<file path="src/rtl/fifo_wr_arbiter_pkg.sv">
// Shared definitions for the FIFO write-port arbiter: FSM encoding and width helpers.
package fifo_arb_pkg;

  typedef enum logic [0:0] {
    ST_IDLE = 1'b0,
    ST_LOCK = 1'b1
  } arb_state_e;

  function automatic int clog2(input int n);
    int r;
    r = 0;
    for (int v = n - 1; v > 0; v = v >> 1) r++;
    return r;
  endfunction

  // Index width that is never zero, so a 1-bit index survives degenerate sizes.
  function automatic int idx_w(input int n);
    return (n < 2) ? 1 : clog2(n);
  endfunction

endpackage

</file>
<file path="src/rtl/fifo_wr_arbiter_if.sv">
// Bundle between N_REQ producers, the write arbiter and the fifo_sync write port.
interface fifo_wr_arbiter_if
  import fifo_arb_pkg::*;
#(
  parameter int N_REQ      = 4,
  parameter int DATA_WIDTH = 8
);
  localparam int IW = idx_w(N_REQ);

  // A beat moves from requester i on a clock edge where req_valid[i] & req_ready[i];
  // req_ready is combinational and at most one bit is set, which is exactly fifo_wr_en.
  logic [N_REQ-1:0]            req_valid;
  logic [N_REQ*DATA_WIDTH-1:0] req_data;
  logic [N_REQ-1:0]            req_ready;
  logic                        pause;
  logic                        fifo_full;
  logic                        fifo_wr_en;
  logic [DATA_WIDTH-1:0]       fifo_din;
  logic [IW-1:0]               last_grant;
  arb_state_e                  dbg_state;

  modport master (
    output req_valid, req_data, pause, fifo_full,
    input  req_ready, fifo_wr_en, fifo_din, last_grant, dbg_state
  );

  modport slave (
    input  req_valid, req_data, pause, fifo_full,
    output req_ready, fifo_wr_en, fifo_din, last_grant, dbg_state
  );

endinterface

</file>
<file path="src/rtl/fifo_wr_arbiter_pick.sv">
// Round-robin pick: rotate requests by the pointer, find the first set bit, rotate back.
module rr_priority_pick #(
  parameter int N  = 4,
  parameter int IW = 2
) (
  input  logic [N-1:0]  i_req,
  input  logic [IW-1:0] i_ptr,
  output logic [N-1:0]  o_grant,
  output logic [IW-1:0] o_idx,
  output logic          o_any
);

  logic [N-1:0] w_rot;

  always_comb begin
    w_rot = '0;
    for (int k = 0; k < N; k++) begin
      w_rot[k] = i_req[IW'((int'(i_ptr) + k) % N)];
    end
    o_any   = |w_rot;
    o_idx   = '0;
    o_grant = '0;
    // Descending scan so the lowest rotated position is the last one written.
    for (int k = N - 1; k >= 0; k--) begin
      if (w_rot[k]) begin
        o_idx = IW'((int'(i_ptr) + k) % N);
      end
    end
    if (o_any) o_grant = N'(1) << o_idx;
  end

endmodule

</file>
<file path="src/rtl/fifo_wr_arbiter.sv">
// Round-robin arbiter sharing one fifo_sync write port among N_REQ producers.
// Define FIFO_ARB_BURST_EN to let a granted requester keep the port for up to MAX_BURST beats.
module fifo_wr_arbiter
  import fifo_arb_pkg::*;
#(
  parameter int N_REQ      = 4,
  parameter int DATA_WIDTH = 8,
  parameter int MAX_BURST  = 4
) (
  input logic               clk,
  input logic               rst,
  fifo_wr_arbiter_if.slave  bus
);

  localparam int IW = idx_w(N_REQ);

  if (N_REQ < 2 || N_REQ > 8 || MAX_BURST < 1) begin : g_param_check
    $error("fifo_wr_arbiter: N_REQ must be 2..8 and MAX_BURST at least 1");
  end

  arb_state_e          r_state, w_state_nxt;
  logic [IW-1:0]       r_rr_ptr, w_rr_ptr_nxt;
  logic [IW-1:0]       r_last_grant, w_last_grant_nxt;
  logic [N_REQ-1:0]    w_elig;
  logic [N_REQ-1:0]    w_pick_grant;
  logic [IW-1:0]       w_pick_idx;
  logic                w_pick_any;
  logic [N_REQ-1:0]    w_grant;
  logic [DATA_WIDTH-1:0] w_din;

`ifdef FIFO_ARB_BURST_EN
  localparam int BW = clog2(MAX_BURST + 1);
  logic [IW-1:0] r_lock_id, w_lock_id_nxt;
  logic [BW-1:0] r_burst_cnt, w_burst_cnt_nxt;
`endif

  function automatic logic [IW-1:0] wrap_inc(input logic [IW-1:0] v);
    if (v == IW'(N_REQ - 1)) return '0;
    return v + IW'(1);
  endfunction

  // rst is part of eligibility so grants drop in the same cycle reset rises.
  assign w_elig = bus.req_valid & {N_REQ{~bus.fifo_full & ~bus.pause & ~rst}};

  rr_priority_pick #(.N(N_REQ), .IW(IW)) u_pick (
    .i_req   (w_elig),
    .i_ptr   (r_rr_ptr),
    .o_grant (w_pick_grant),
    .o_idx   (w_pick_idx),
    .o_any   (w_pick_any)
  );

  always_comb begin
    w_grant          = '0;
    w_state_nxt      = r_state;
    w_rr_ptr_nxt     = r_rr_ptr;
    w_last_grant_nxt = r_last_grant;
`ifdef FIFO_ARB_BURST_EN
    w_lock_id_nxt    = r_lock_id;
    w_burst_cnt_nxt  = r_burst_cnt;
`endif
    case (r_state)
      ST_IDLE: begin
        if (w_pick_any) begin
          w_grant          = w_pick_grant;
          w_rr_ptr_nxt     = wrap_inc(w_pick_idx);
          w_last_grant_nxt = w_pick_idx;
`ifdef FIFO_ARB_BURST_EN
          if (MAX_BURST > 1) begin
            w_state_nxt     = ST_LOCK;
            w_lock_id_nxt   = w_pick_idx;
            w_burst_cnt_nxt = BW'(1);
          end
`endif
        end
      end
`ifdef FIFO_ARB_BURST_EN
      ST_LOCK: begin
        // A withdrawn holder releases the lock without a beat; full/pause merely stall.
        if (!bus.req_valid[r_lock_id]) begin
          w_state_nxt     = ST_IDLE;
          w_rr_ptr_nxt    = wrap_inc(r_lock_id);
          w_burst_cnt_nxt = '0;
        end else if (w_elig[r_lock_id]) begin
          w_grant[r_lock_id] = 1'b1;
          w_last_grant_nxt   = r_lock_id;
          if (r_burst_cnt == BW'(MAX_BURST - 1)) begin
            w_state_nxt     = ST_IDLE;
            w_rr_ptr_nxt    = wrap_inc(r_lock_id);
            w_burst_cnt_nxt = '0;
          end else begin
            w_burst_cnt_nxt = r_burst_cnt + BW'(1);
          end
        end
      end
`endif
      default: w_state_nxt = ST_IDLE;
    endcase
  end

  always_comb begin
    w_din = '0;
    for (int i = 0; i < N_REQ; i++) begin
      if (w_grant[i]) w_din = bus.req_data[i*DATA_WIDTH +: DATA_WIDTH];
    end
  end

  always_ff @(posedge clk or posedge rst) begin
    if (rst) begin
      r_state      <= ST_IDLE;
      r_rr_ptr     <= '0;
      r_last_grant <= '0;
    end else begin
      r_state      <= w_state_nxt;
      r_rr_ptr     <= w_rr_ptr_nxt;
      r_last_grant <= w_last_grant_nxt;
    end
  end

`ifdef FIFO_ARB_BURST_EN
  always_ff @(posedge clk or posedge rst) begin
    if (rst) begin
      r_lock_id   <= '0;
      r_burst_cnt <= '0;
    end else begin
      r_lock_id   <= w_lock_id_nxt;
      r_burst_cnt <= w_burst_cnt_nxt;
    end
  end
`endif

  assign bus.req_ready  = w_grant;
  assign bus.fifo_wr_en = |w_grant;
  assign bus.fifo_din   = w_din;
  assign bus.last_grant = r_last_grant;
  assign bus.dbg_state  = r_state;

endmodule
</file>
<file path="src/flat_wrapper.sv">
// flat-port wrapper written by rule: the top's interface ports become plain ports
module fifo_wr_arbiter_flat import fifo_arb_pkg::*;
#(
  parameter int N_REQ      = 4,
  parameter int DATA_WIDTH = 8,
  parameter int MAX_BURST  = 4
)
  (clk, rst, bus_req_valid, bus_req_data, bus_pause, bus_fifo_full, bus_req_ready, bus_fifo_wr_en, bus_fifo_din, bus_last_grant, bus_dbg_state);
  fifo_wr_arbiter_if #(.N_REQ(N_REQ), .DATA_WIDTH(DATA_WIDTH)) bus_i ();
  input logic clk;
  input logic rst;
  input wire logic [$bits(bus_i.req_valid)-1:0] bus_req_valid;
  input wire logic [$bits(bus_i.req_data)-1:0] bus_req_data;
  input wire logic [$bits(bus_i.pause)-1:0] bus_pause;
  input wire logic [$bits(bus_i.fifo_full)-1:0] bus_fifo_full;
  output wire logic [$bits(bus_i.req_ready)-1:0] bus_req_ready;
  output wire logic [$bits(bus_i.fifo_wr_en)-1:0] bus_fifo_wr_en;
  output wire logic [$bits(bus_i.fifo_din)-1:0] bus_fifo_din;
  output wire logic [$bits(bus_i.last_grant)-1:0] bus_last_grant;
  output wire logic [$bits(bus_i.dbg_state)-1:0] bus_dbg_state;
  assign bus_i.req_valid = bus_req_valid;
  assign bus_i.req_data = bus_req_data;
  assign bus_i.pause = bus_pause;
  assign bus_i.fifo_full = bus_fifo_full;
  assign bus_req_ready = bus_i.req_ready;
  assign bus_fifo_wr_en = bus_i.fifo_wr_en;
  assign bus_fifo_din = bus_i.fifo_din;
  assign bus_last_grant = bus_i.last_grant;
  assign bus_dbg_state = bus_i.dbg_state;
  fifo_wr_arbiter #(.N_REQ(N_REQ), .DATA_WIDTH(DATA_WIDTH), .MAX_BURST(MAX_BURST)) u_core (.clk(clk), .rst(rst), .bus(bus_i));
endmodule
</file>
<file path="config.mk">
export PLATFORM = asap7
export DESIGN_NAME = fifo_wr_arbiter_flat
export DESIGN_NICKNAME = d
export VERILOG_FILES = /design/src/rtl/fifo_wr_arbiter_pkg.sv /design/src/rtl/fifo_wr_arbiter_if.sv /design/src/rtl/fifo_wr_arbiter_pick.sv /design/src/rtl/fifo_wr_arbiter.sv /design/src/flat_wrapper.sv
export SDC_FILE = /design/constraint.sdc
export NUM_CORES = 1
export LEC_CHECK = 0
export ABC_AREA = 1
export BUFFER_PORTS_ARGS = -buffer_cell BUFx3_ASAP7_75t_R
export CORE_MARGIN = 0.5
export CORE_UTILIZATION = 54
export CORNER = WC
export DETAILED_ROUTE_END_ITERATION = 10
export PLACE_DENSITY = 0.87
export SYNTH_ARGS = -nofsm -noshare
export SYNTH_HDL_FRONTEND = slang
export SYNTH_SLANG_ARGS = --single-unit
</file>
<file path="constraint.sdc">
# times in ps, capacitances in fF
create_clock -name clk -period 1620 [get_ports clk]
set_input_delay 324 -clock clk [delete_from_list [all_inputs] [get_ports clk]]
set_output_delay 324 -clock clk [all_outputs]
set_load 5 [all_outputs]
</file>
Word-level counts from Yosys, hierarchy flattened

Index checks and enable logic that the tools add are counted.
W data, S select, Z words.

Multiplexer cells: 25
Bitwise gates (word level): 6
Magnitude comparators: 4
Add/sub/neg operators: 4
Shifts and indexed selects: 1
Equal/unequal tests: 1
Reduce and logical (&&, ||, !) cells: 2

Operators with widths:

| operator              | number |
|---|---|
| $mux W8               | 4 |
| $lt A2 B4 Y1 const B  | 4 |
| $mux W2               | 6 |
| $mux W1               | 10 |
| $bmux W1 S2           | 4 |
| $reduce_or A4 Y1      | 2 |
| $add A2 B1 Y2 const B | 2 |
| $add A2 B2 Y2 const B | 2 |
| $and A4 B4 Y4         | 1 |
| $mux W4               | 1 |
| $shl A1 B2 Y4 const A | 1 |
| $not A1 Y1            | 3 |
| $and A1 B1 Y1         | 2 |
| $eq A2 B2 Y1 const B  | 1 |

Register bits after elaboration: 4
Input port bits: 40
Word-level logic and storage cells: 45

Logic depth before layout (Yosys ltp)

Gate-level depths: netlist (run 1).

Depth in word-level cells: 17
Mapped depth: 13
Gate-level depth less buffers: 12

Modules after synthesis

A second synthesis (run 1) with hierarchy kept.

Cells, all modules: 173
Area, all modules: 16.898 µm²

By module, submodules not included:

| module           | instances | cells an instance | area each (µm²) | sequential area each (µm²) |
|---|---|---|---|---|
| fifo_wr_arbiter  | 1         | 114               | 10.775          | 1.516 |
| rr_priority_pick | 1         | 59                | 6.124           | 0.000 |

Worst setup path before layout (run 1)

OpenSTA, ideal clock, no wires.

Path kind: in2out
From: input bus_pause
To: output bus_fifo_din[0]
Arrival time: 704.0 ps
Slack: 592.0 ps
Stages on the path: 10
Path buffers: 0
Cells stage by stage: INVx1 > NAND2x2 > OAI21x1 > NAND3x1 > NAND2x1 > AOI21x1 > NAND2x2 > AOI21x1 > AOI22x1 > NAND2x2

Elaborated cells between the ends (all ways): 27

RTL lines:

| element                                    | RTL line                   | RTL |
|---|---|---|
| start, declared                            | flat_wrapper.sv:14         | `input wire logic [$bits(bus_i.pause)-1:0] bus_pause;` |
| $not A1 Y1 (*)                             | fifo_wr_arbiter.sv:43      | `assign w_elig = bus.req_valid & {N_REQ{~bus.fifo_full & ~bus.pause & ~rst}};` |
| $and A1 B1 Y1 (*) (2 in a row)             | fifo_wr_arbiter.sv:43      |  |
| $and A4 B4 Y4 (*)                          | fifo_wr_arbiter.sv:43      |  |
| $bmux W1 S2                                | fifo_wr_arbiter_pick.sv:18 | `w_rot[k] = i_req[IW'((int'(i_ptr) + k) % N)];` |
| $mux W1 (implied by the code) (2 in a row) | fifo_wr_arbiter_pick.sv:18 |  |
| $mux W2 (4 in a row)                       | fifo_wr_arbiter_pick.sv:25 | `if (w_rot[k]) begin` |
| $shl A1 B2 Y4                              | fifo_wr_arbiter_pick.sv:29 | `if (o_any) o_grant = N'(1) << o_idx;` |
| $mux W4 (*)                                | fifo_wr_arbiter.sv:64      | `if (w_pick_any) begin` |
| named net bus_req_ready[1]                 | flat_wrapper.sv:16         | `output wire logic [$bits(bus_i.req_ready)-1:0] bus_req_ready;` |
| $mux W8 (*) (3 in a row)                   | fifo_wr_arbiter.sv:104     | `if (w_grant[i]) w_din = bus.req_data[i*DATA_WIDTH +: DATA_WIDTH];` |
| end, declared                              | flat_wrapper.sv:18         | `output wire logic [$bits(bus_i.fifo_din)-1:0] bus_fifo_din;` |

The timed path passes the listed nets; every way through them passes the cells marked *. The select of a mux whose other input is x is not followed.

Worst setup path in the final report (run 1)

From: input rst
To: output bus_fifo_din[0]

Longest elaborated chain between the ends: 16
Elaborated cells between the ends (all ways): 26

Ends and longest elaborated chain:

| element                                    | RTL line                   | RTL |
|---|---|---|
| start, declared                            | flat_wrapper.sv:11         | `input logic rst;` |
| $not A1 Y1 (*)                             | fifo_wr_arbiter.sv:43      |  |
| $and A1 B1 Y1 (*)                          | fifo_wr_arbiter.sv:43      |  |
| $and A4 B4 Y4 (*)                          | fifo_wr_arbiter.sv:43      |  |
| $bmux W1 S2                                | fifo_wr_arbiter_pick.sv:18 |  |
| $mux W1 (implied by the code) (2 in a row) | fifo_wr_arbiter_pick.sv:18 |  |
| $mux W2 (4 in a row)                       | fifo_wr_arbiter_pick.sv:25 |  |
| $shl A1 B2 Y4                              | fifo_wr_arbiter_pick.sv:29 |  |
| $mux W4 (*)                                | fifo_wr_arbiter.sv:64      |  |
| $mux W8 (3 in a row)                       | fifo_wr_arbiter.sv:104     |  |
| $mux W8 (*)                                | fifo_wr_arbiter.sv:104     |  |

Every way passes the cells marked *; elsewhere a longest branch is shown, timed or not. The select of a mux whose other input is x is not followed.

==> run metrics, run 1 <==
status complete, no violations; setup violators final 0; Final Max Slew Viols 0; data required time at the worst endpoint 1296 ps; setup repair after global routing missed its margin no; gate count of the mapped netlist 163; worst slew margin relative to its limit 0.576; worst clock skew 2.20 ps; synthesized area per cell 0.109 sq um; fraction of M3 tracks used by global routing 0.223; area of the placeable core 32.1 sq um; synthesis-to-finish area growth 30.5%; detailed-router iteration count before antenna repair 2; number of vias after detailed routing 1490; final hold violations 0; leftover overflow at the end of global routing 0; top library cells by usage in the layout, fill and taps aside BUFx3_ASAP7_75t_R (54), INVx1_ASAP7_75t_R (31), NOR2x1_ASAP7_75t_R (28), OAI21x1_ASAP7_75t_R (17), AOI21x1_ASAP7_75t_R (15); via count of the first global-routing pass 1456; # Max-Cap Violations 0; setup total negative slack 0 ps; number of cell rows 21; biggest fanout along the worst timing path 11; M4 Use GR 0.0340; dpl cell area 22.9 sq um; grt peak-use layer M3; Total Nets Final 258; DRC violations left 0; initial core utilization 0.551; distinct cell type count after synthesis 25; clock-pin slew of the registers on the worst-case setup and hold paths 13 ps; YS warnings 1; CTS tree built; leading cell type in the layout, fill and taps excluded BUFx3_ASAP7_75t_R; largest net degree at the start of global routing 14; vias per cell 5.78; share of final-layout standard cells stronger than drive strength 1 0.343; fin area 23.1 sq um; IO Count 56; register area share after synthesis 0.0857; worst-case clock buffer depth 2; CTS sink count 4; transition at the pin with the smallest max-transition slack 136 ps; total instance count after detailed placement 255; weighted congestion at the end of routability-driven global placement 0.534; setup repair bufs after CTS 0; clock latency at the later pin of the worst-skew pair 49 ps; total clock buffers created by CTS 3; violation count after the first detailed-routing iteration 4; Period Utilization, post-route 0.695; Ant. Diodes 0; Worst EP arrival 801 ps; register bit total from synthesis 4; path category of the worst min-delay check reg -> reg; global-route track usage on M2 0.208; CTS Hold Buffers Added 0; start-to-end type of the worst setup path in -> out; final WL 342 um; post-DP HPWL 302 um; average wire per standard cell 1.33 um; Port Buf Inserts 54; final cell utilization of the core 0.718; Total Die Area 45.2 sq um; Cell Area, Synth 17.7 sq um; Hold Path Cell Cnt 2; final antenna-violating net count 0; time the worst path needs with I/O delays and setup 1125 ps; launching element type of the critical path input pin; Worst Reg-to-Reg Cells 11; die outline width 6.73 um; level count of the clock H-tree 1; count of fill cells added during filler insertion 181; Die Height 6.73 um; gr usage total 0.102; first-pass GRT wire length 585 um; non-filler instance count after layout 258; clk root buf BUFx2_ASAP7_75t_R; Max Freq 0.889 GHz; capturing element type of the critical path output pin; quantity of gates resized following cts 0
-- worst max-delay path: stages --
cell and delay [ps]:
BUFx3_ASAP7_75t_R 29, NOR2x2_ASAP7_75t_R 22, NAND2x2_ASAP7_75t_R 43, OAI21x1_ASAP7_75t_R 34
NAND3x1_ASAP7_75t_R 47, NAND2x1_ASAP7_75t_R 23, AOI21x1_ASAP7_75t_R 49, NAND2x2_ASAP7_75t_R 35
NAND2x2_ASAP7_75t_R 65, NOR3x1_ASAP7_75t_R 41, NOR2x1_ASAP7_75t_R 34, NAND2x2_ASAP7_75t_R 16
BUFx3_ASAP7_75t_R 36
-- metal layers --
metal  part of all wire  up-vias  wire length, um
M3                 0.52      102              178
M7                    0        -                0
M4                 0.10       22               35
M6                    0        0                0
M2                 0.34      752              116
M1                    -      614                -
M5                0.032        0               11
-- stage by stage --
step | worst slack [ps] | hold slack [ps]
floorplan | 592 | 134
global placement | 504 | 104
detailed placement | 496 | 105
CTS | 496 | 105
global route | 476 | 107
finish | 495 | 105
-- synth_stat cells (all sizes together) --
cell type | number | area share
AND2 | 1 | 0.0049
AND3 | 1 | 0.0049
AO21 | 2 | 0.0099
AOI21 | 15 | 0.099
AOI22 | 8 | 0.066
BUF | 8 | 0.055
DFFASRHQN | 4 | 0.086
INV | 33 | 0.086
NAND2 | 23 | 0.14
NAND3 | 7 | 0.063
NOR2 | 30 | 0.15
NOR3 | 9 | 0.089
OA21 | 1 | 0.0058
OAI21 | 17 | 0.11
OR3 | 1 | 0.0049
TIEHI | 1 | 0.0025
TIELO | 1 | 0.0025
XNOR2 | 1 | 0.0099
-- cells by family after synthesis --
logic type | share of synthesized area
AO/OA/AOI/OAI | 0.292
AND/OR/NAND/NOR | 0.465
buffers and inverters | 0.142
flip-flops | 0.0857
XOR/XNOR | 0.00988
other | 0.00494
-- final timing paths --
path | from | end | slack [ps]
worst max-delay path | rst | bus_fifo_din[0] | 495
worst min-delay path | u_core.bus.last_grant[0] | u_core.bus.last_grant[0] | 105
worst max register to register | u_core.r_rr_ptr[0] | u_core.r_rr_ptr[0] | 1058
worst min register to register | u_core.bus.last_grant[0] | u_core.bus.last_grant[0] | 105
max in group asynchronous | rst | u_core.bus.last_grant[0] | 1306
min in group asynchronous | rst | u_core.r_rr_ptr[0] | 292
-- final cells by class --
type / count / area, sq um / area share
tie: 5 / 0.219 / 0.00947
timing repair buffer: 55 / 4.80 / 0.208
inverter: 33 / 1.53 / 0.0663
tap: 42 / 1.22 / 0.0530
sequential: 4 / 1.52 / 0.0657
multi-input combinational: 116 / 13.6 / 0.588
clock buffer: 3 / 0.219 / 0.00947
-- registers in the layout, summed over array words and instances (netlist names) --
signal	cells
u_core.r_rr_ptr	2
u_core.bus.last_grant	2
Power of run 1 is not shown: default switching activity piles up to over one toggle a cycle in this logic, so the estimate is an artifact.
==> run 2: changes to the inputs <==
ABC_AREA = 0   (was 1)
CORE_UTILIZATION = 40   (was 54)
PLACE_DENSITY = 0.77   (was 0.87)
clock period = 940 ps   (was 1620 ps; I/O delays follow)
==> run metrics, run 2 <==
via count of the first global-routing pass 1159 (-20%); most repeated cell in the gate-level netlist after synthesis AO21x1_ASAP7_75t_R; Ant. Diodes 0 (unchanged); largest net degree at the start of global routing 22 (+8); Final Max Slew Viols 0 (unchanged); worst hold start u_core.bus.last_grant[1]; number of cell rows 19 (-9.5%); critical path startpoint bus_req_valid[3]; first-pass GRT wire length 467 um (-20%); Psw 36.1 uW; worst-case hold slack 104 ps (-1.36 ps); # Max-Cap Violations 0 (unchanged); Max Freq 1.22 GHz; share of the synthesized area in the top cell type 0.151 (+0.0124); Cell Pwr Density 4430 nW/um^2; static leakage power 0.200 uW; average wire per standard cell 1.49 um (+13%); leftover overflow at the end of global routing 0 (unchanged); clock latency at the later pin of the worst-skew pair 49 ps (about the same); Die Height 6.36 um (-5.4%); share of async-settable or async-resettable flops after synthesis 1.00 (unchanged); total instance count after detailed placement 189 (-26%); end of the worst register-to-register path u_core.r_rr_ptr[1]; area of the placeable core 27.1 sq um (-16%); setup repair bufs after CTS 0 (unchanged); Worst Reg-to-Reg Cells 7 (-4); Logic pwr share 0.822; path category of the worst min-delay check reg -> reg; fin area 16.8 sq um (-27%); data required time at the worst endpoint 752 ps (-544 ps); final hold violations 0 (unchanged); clk root buf BUFx2_ASAP7_75t_R; synthesized area per cell 0.113 sq um (+3.9%); register area share after synthesis 0.132 (+0.0461); launching element type of the critical path input pin; worst slew margin relative to its limit 0.389 (-0.187); Hold Path Cell Cnt 2 (unchanged); Total Nets Final 196 (-24%); top library cells by usage in the layout, fill and taps aside BUFx3_ASAP7_75t_R (54), AO21x1_ASAP7_75t_R (19), OA21x2_ASAP7_75t_R (17), AND2x2_ASAP7_75t_R (9), AO221x1_ASAP7_75t_R (9); vias per cell 6.24 (+8.0%); detailed-router iteration count before antenna repair 2 (unchanged); internal power component 38.2 uW; synthesis-to-finish area growth 46.3%; Period Utilization, post-route 0.870; number of vias after detailed routing 1198 (-20%); worst-case clock buffer depth 2 (unchanged); Worst EP arrival 630 ps (-171 ps); gate count of the mapped netlist 102 (-37%); Primary FF master, synth DFFASRHQNx1_ASAP7_75t_R; count of fill cells added during filler insertion 167 (-7.7%); quantity of gates resized following cts 0 (unchanged); CTS Hold Buffers Added 0 (unchanged); leading cell type in the layout, fill and taps excluded BUFx3_ASAP7_75t_R; capturing element type of the critical path output pin; area leader, netlist OA21x2_ASAP7_75t_R; main area contributors after synthesis OA21x2_ASAP7_75t_R (15%), AO21x1_ASAP7_75t_R (14%), DFFASRHQNx1_ASAP7_75t_R (13%); IO Count 56 (unchanged); CTS sink count 4 (unchanged); worst clock skew 1.90 ps (-0.297 ps); gr usage total 0.0848 (-0.0169); final WL 287 um (-16%); Cell Area, Synth 11.5 sq um (-35%); share of final-layout standard cells stronger than drive strength 1 0.597 (+0.255); Port Buf Inserts 54 (unchanged); time the worst path needs with I/O delays and setup 818 ps; weighted congestion at the end of routability-driven global placement 0.530 (-0.71%); die outline width 6.36 um (-5.4%); biggest fanout along the worst timing path 21 (+10); start-to-end type of the worst setup path in -> out; non-filler instance count after layout 192 (-26%); portion of total power attributed to the clock network 0.053; share of total power consumed by net switching 0.484; worst-case register-to-register setup slack 406 ps (-652 ps); status complete, no violations; endpoint of the worst hold-timing path u_core.bus.last_grant[1]; top cells by instance count after synthesis AO21x1_ASAP7_75t_R (19), OA21x2_ASAP7_75t_R (17), AND2x2_ASAP7_75t_R (9), AO221x1_ASAP7_75t_R (9), INVx1_ASAP7_75t_R (7); setup repair after global routing missed its margin no; YS warnings 1 (unchanged); register share of total power 0.124; distinct cell type count after synthesis 31 (+24%); DRC violations left 0 (unchanged); level count of the clock H-tree 1 (unchanged); post-DP HPWL 240 um (-20%); post-route total power 74.5 uW; CTS tree built; final antenna-violating net count 0 (unchanged); violation count after the first detailed-routing iteration 30 (+26); setup violators final 0 (unchanged); dpl cell area 16.6 sq um (-27%); total clock buffers created by CTS 3 (unchanged); clock-pin slew of the registers on the worst-case setup and hold paths 15 ps (about the same); initial core utilization 0.424 (-0.127); Total Die Area 40.5 sq um (-11%); setup total negative slack 0 ps (unchanged); register bit total from synthesis 4 (unchanged); transition at the pin with the smallest max-transition slack 196 ps (+59.8 ps); Peak VDD IR 3030 uV; beginning of the worst register-to-register path u_core.r_rr_ptr[0]
-- run 2: cells by family after synthesis --
logic type | after synthesis | share of synthesized area
compound gates | 53 | 0.504
buf+inv | 16 | 0.106
flops | 4 | 0.132
other cells | 2 | 0.00760
simple gates | 27 | 0.250
-- run 2: worst max-delay path, stage by stage --
cell and delay (ps):
BUFx3_ASAP7_75t_R 32, OR2x2_ASAP7_75t_R 40, AO32x1_ASAP7_75t_R 48, AOI22x1_ASAP7_75t_R 64, NOR2x2_ASAP7_75t_R 84, NOR2x2_ASAP7_75t_R 49, AO221x1_ASAP7_75t_R 52, OA21x2_ASAP7_75t_R 33
BUFx3_ASAP7_75t_R 36
-- run 2: per-layer routing --
| metal | part of all wire | global-route usage | routed length, um |
|---|---|---|---|
| M7 | 0 | 0 | 0 |
| M6 | 0 | 0 | 0 |
| M4 | 0.15 | 0.0297 | 43 |
| M5 | 0.031 | 0.0158 | 9 |
| M3 | 0.45 | 0.163 | 130 |
| M2 | 0.36 | 0.206 | 104 |
-- run 2: power by group through the flow --
stage | clock (uW) | sequential (uW) | combinational [uW]
global placement | 0 | 9.33 | 60.9
global route | 4.29 | 9.49 | 63.4
finish | 3.98 | 9.27 | 61.2
detailed placement | 0 | 9.32 | 61.3
floorplan | 0 | 7.89 | 49.2
CTS | 4.02 | 9.26 | 61.4
-- run 2: stage by stage --
stage,utilization,worst slack (ps)
final,0.620,122
after global routing,0.620,108
after CTS,0.620,130
after detailed placement,0.612,131
after global placement,0.612,138
after floorplan,-,217
-- run 2: how the worst max path moves through the flow --
stage	endpoint	depth (start not counted)	slack [ps]
floorplan	bus_fifo_din[0]	9	217
global placement	bus_fifo_din[3]	9	138
detailed placement	bus_fifo_din[1]	9	131
CTS	bus_fifo_din[1]	9	130
global route	bus_fifo_din[1]	9	108
finish	bus_fifo_din[1]	9	122
-- run 2: layout make-up --
type | instances | area, sq um | share of cell area
timing repair buffer | 54 | 4.72 | 0.281
tap | 38 | 1.11 | 0.0659
tie | 5 | 0.219 | 0.0130
multi-input combinational | 80 | 8.68 | 0.516
sequential | 4 | 1.52 | 0.0901
clock buffer | 3 | 0.219 | 0.0130
inverter | 8 | 0.365 | 0.0217
(Power assumes the default switching activity.)
==> run 3: changes to the inputs <==
--- a/config.mk
+++ b/config.mk
@@ -12,5 +12,5 @@
 export CORNER = WC
 export DETAILED_ROUTE_END_ITERATION = 10
-export PLACE_DENSITY = 0.77
+export PLACE_DENSITY_LB_ADDON = 0.3
 export SYNTH_ARGS = -nofsm -noshare
 export SYNTH_HDL_FRONTEND = slang
==> constraint.sdc (replaced) <==
# times in ps, capacitances in fF
create_clock -name clk -period 940 [get_ports clk]
set_input_delay 188 -clock clk [delete_from_list [all_inputs] [get_ports clk]]
set_output_delay 188 -clock clk [all_outputs]
set_load 1 [all_outputs]
==> run metrics, run 3 (synthesis gave the netlist of run 2 again) <==
global-route track usage on M2 0.182 (-0.0238); fraction of M3 tracks used by global routing 0.168 (+0.00468); launching element type of the critical path input pin; number of cell rows 19 (unchanged); capturing element type of the critical path output pin; weighted congestion at the end of routability-driven global placement 0.503 (-5.0%); violation count after the first detailed-routing iteration 40 (+33%); Worst Reg-to-Reg Cells 7 (unchanged); area of the placeable core 27.1 sq um (unchanged); path category of the worst min-delay check reg -> reg; time the worst path needs with I/O delays and setup 805 ps (-13.0 ps); Cell Pwr Density 3700 nW/um^2 (-16%); grt peak-use layer M2; clock-pin slew of the registers on the worst-case setup and hold paths 14 ps (about the same); leftover overflow at the end of global routing 0 (unchanged); internal power component 37.8 uW (-1.1%); quantity of gates resized following cts 0 (unchanged); worst-case register-to-register setup slack 411 ps (+4 ps); share of total power consumed by net switching 0.389 (-0.0949); Final Max Slew Viols 0 (unchanged); synthesis-to-finish area growth 46.3% (unchanged); final WL 284 um (-1.0%); worst clock skew 2.24 ps (+0.336 ps); total clock buffers created by CTS 3 (unchanged); Ant. Diodes 0 (unchanged); CP Cell Sequence BUFx3 -> OR2x2 -> AO32x1 -> AOI22x1 -> NOR2x2 -> NOR2x2 -> AO221x1 -> OA21x2 -> BUFx3; level count of the clock H-tree 1 (unchanged); critical path startpoint bus_req_valid[3]; setup violators final 0 (unchanged); top library cells by usage in the layout, fill and taps aside BUFx3_ASAP7_75t_R (54), AO21x1_ASAP7_75t_R (19), OA21x2_ASAP7_75t_R (17), AND2x2_ASAP7_75t_R (9), AO221x1_ASAP7_75t_R (9); setup total negative slack 0 ps (unchanged); die outline width 6.36 um (unchanged); share of final-layout standard cells stronger than drive strength 1 0.597 (unchanged); worst-case clock buffer depth 2 (unchanged); Peak VDD IR 1680 uV (-45%); end of the critical path bus_fifo_din[1]; portion of total power attributed to the clock network 0.064 (+0.011); IO Count 56 (unchanged); clk root buf BUFx2_ASAP7_75t_R; total instance count after detailed placement 189 (unchanged); Total Die Area 40.5 sq um (unchanged); Max Freq 1.24 GHz (+1.6%); CTS Hold Buffers Added 0 (unchanged); Die Height 6.36 um (unchanged); register share of total power 0.148 (+0.024); start-to-end type of the worst setup path in -> out; leading cell type in the layout, fill and taps excluded BUFx3_ASAP7_75t_R; CTS sink count 4 (unchanged); transition at the pin with the smallest max-transition slack 189 ps (-6.79 ps); highest cell delay on the worst timing path 83 ps (about the same); Psw 24.2 uW (-33%); worst slew margin relative to its limit 0.410 (+0.0212); fin area 16.8 sq um (unchanged); first-pass GRT wire length 469 um (+0.43%); static leakage power 0.200 uW (unchanged); # Max-Cap Violations 0 (unchanged); setup repair bufs after CTS 0 (unchanged); largest net degree at the start of global routing 22 (unchanged); detailed-router iteration count before antenna repair 4 (+2); initial core utilization 0.424 (unchanged); dpl cell area 16.6 sq um (unchanged); post-DP HPWL 234 um (-2.6%); vias per cell 6.41 (+2.7%); number of vias after detailed routing 1230 (+2.7%); gr usage total 0.0855 (+0.000723); beginning of the worst register-to-register path u_core.r_rr_ptr[0]; end of the worst register-to-register path u_core.r_rr_ptr[1]; setup repair after global routing missed its margin no; Total Nets Final 196 (unchanged); average wire per standard cell 1.48 um (-1.0%); DRC violations left 0 (unchanged); final hold violations 0 (unchanged); M4 Use GR 0.0215 (-0.00818); data required time at the worst endpoint 752 ps (about the same); status complete, no violations; CTS tree built; clock latency at the later pin of the worst-skew pair 50 ps (about the same); slowest library cell on the worst path NOR2x2_ASAP7_75t_R; final antenna-violating net count 0 (unchanged); Period Utilization, post-route 0.856 (-0.0138); biggest fanout along the worst timing path 21 (unchanged); Worst EP arrival 617 ps (-13 ps); non-filler instance count after layout 192 (unchanged); Logic pwr share 0.787 (-0.035); via count of the first global-routing pass 1235 (+6.6%); Port Buf Inserts 54 (unchanged)
-- run 3: cell counts in the layout (fill, tap and decap cells not counted) --
No cell type changed its count.
-- run 3: per-stage QoR --
step / utilization / setup WS (ps) / total power (uW) / hold slack [ps]
floorplan: - / 229 / 45.0 / 105
global placement: 0.612 / 143 / 58.2 / 104
detailed placement: 0.612 / 136 / 58.4 / 103
CTS: 0.620 / 136 / 62.5 / 104
global route: 0.620 / 110 / 65.0 / 108
finish: 0.620 / 135 / 62.2 / 104
-- run 3: layout make-up --
cell class              instances  area (sq um)
flip-flops and latches          4          1.52
inverters                       8         0.365
tie cells                       5         0.219
repair buffers                 54          4.72
clock buffers                   3         0.219
well taps                      38          1.11
fillers                       169          10.3
multi-input cells              80          8.68
-- run 3: worst min-delay path by stage --
stage	startpoint	endpoint	slack (ps)	cells past startpoint
final	u_core.bus.last_grant[0]	u_core.bus.last_grant[0]	104	2
after global routing	u_core.bus.last_grant[1]	u_core.bus.last_grant[1]	108	2
after CTS	u_core.bus.last_grant[1]	u_core.bus.last_grant[1]	104	2
after detailed placement	u_core.bus.last_grant[1]	u_core.bus.last_grant[1]	103	2
after global placement	u_core.bus.last_grant[0]	u_core.bus.last_grant[0]	104	2
after floorplan	u_core.bus.last_grant[0]	u_core.bus.last_grant[0]	105	2
-- run 3: worst max-delay path, delay by kind of cell --
family / cells / cell delay (ps)
AOI/OAI and AO/OA: 4 / 195
and+or+nand+nor: 3 / 173
buffers and inverters: 2 / 58
-- run 3: layer usage --
layer	part of all wire	wire length [um]
M5	0.10	29
M6	0	0
M4	0.11	30
M3	0.48	135
M2	0.31	88
M7	0	0
-- run 3: power by group through the flow --
stage,Combinational [uW],Clock (uW),Sequential (uW)
after floorplan,37.1,0,7.89
after global placement,48.9,0,9.27
after detailed placement,49.1,0,9.28
after CTS,49.2,4.05,9.22
after global routing,51.4,4.18,9.42
final,49.0,4.01,9.24
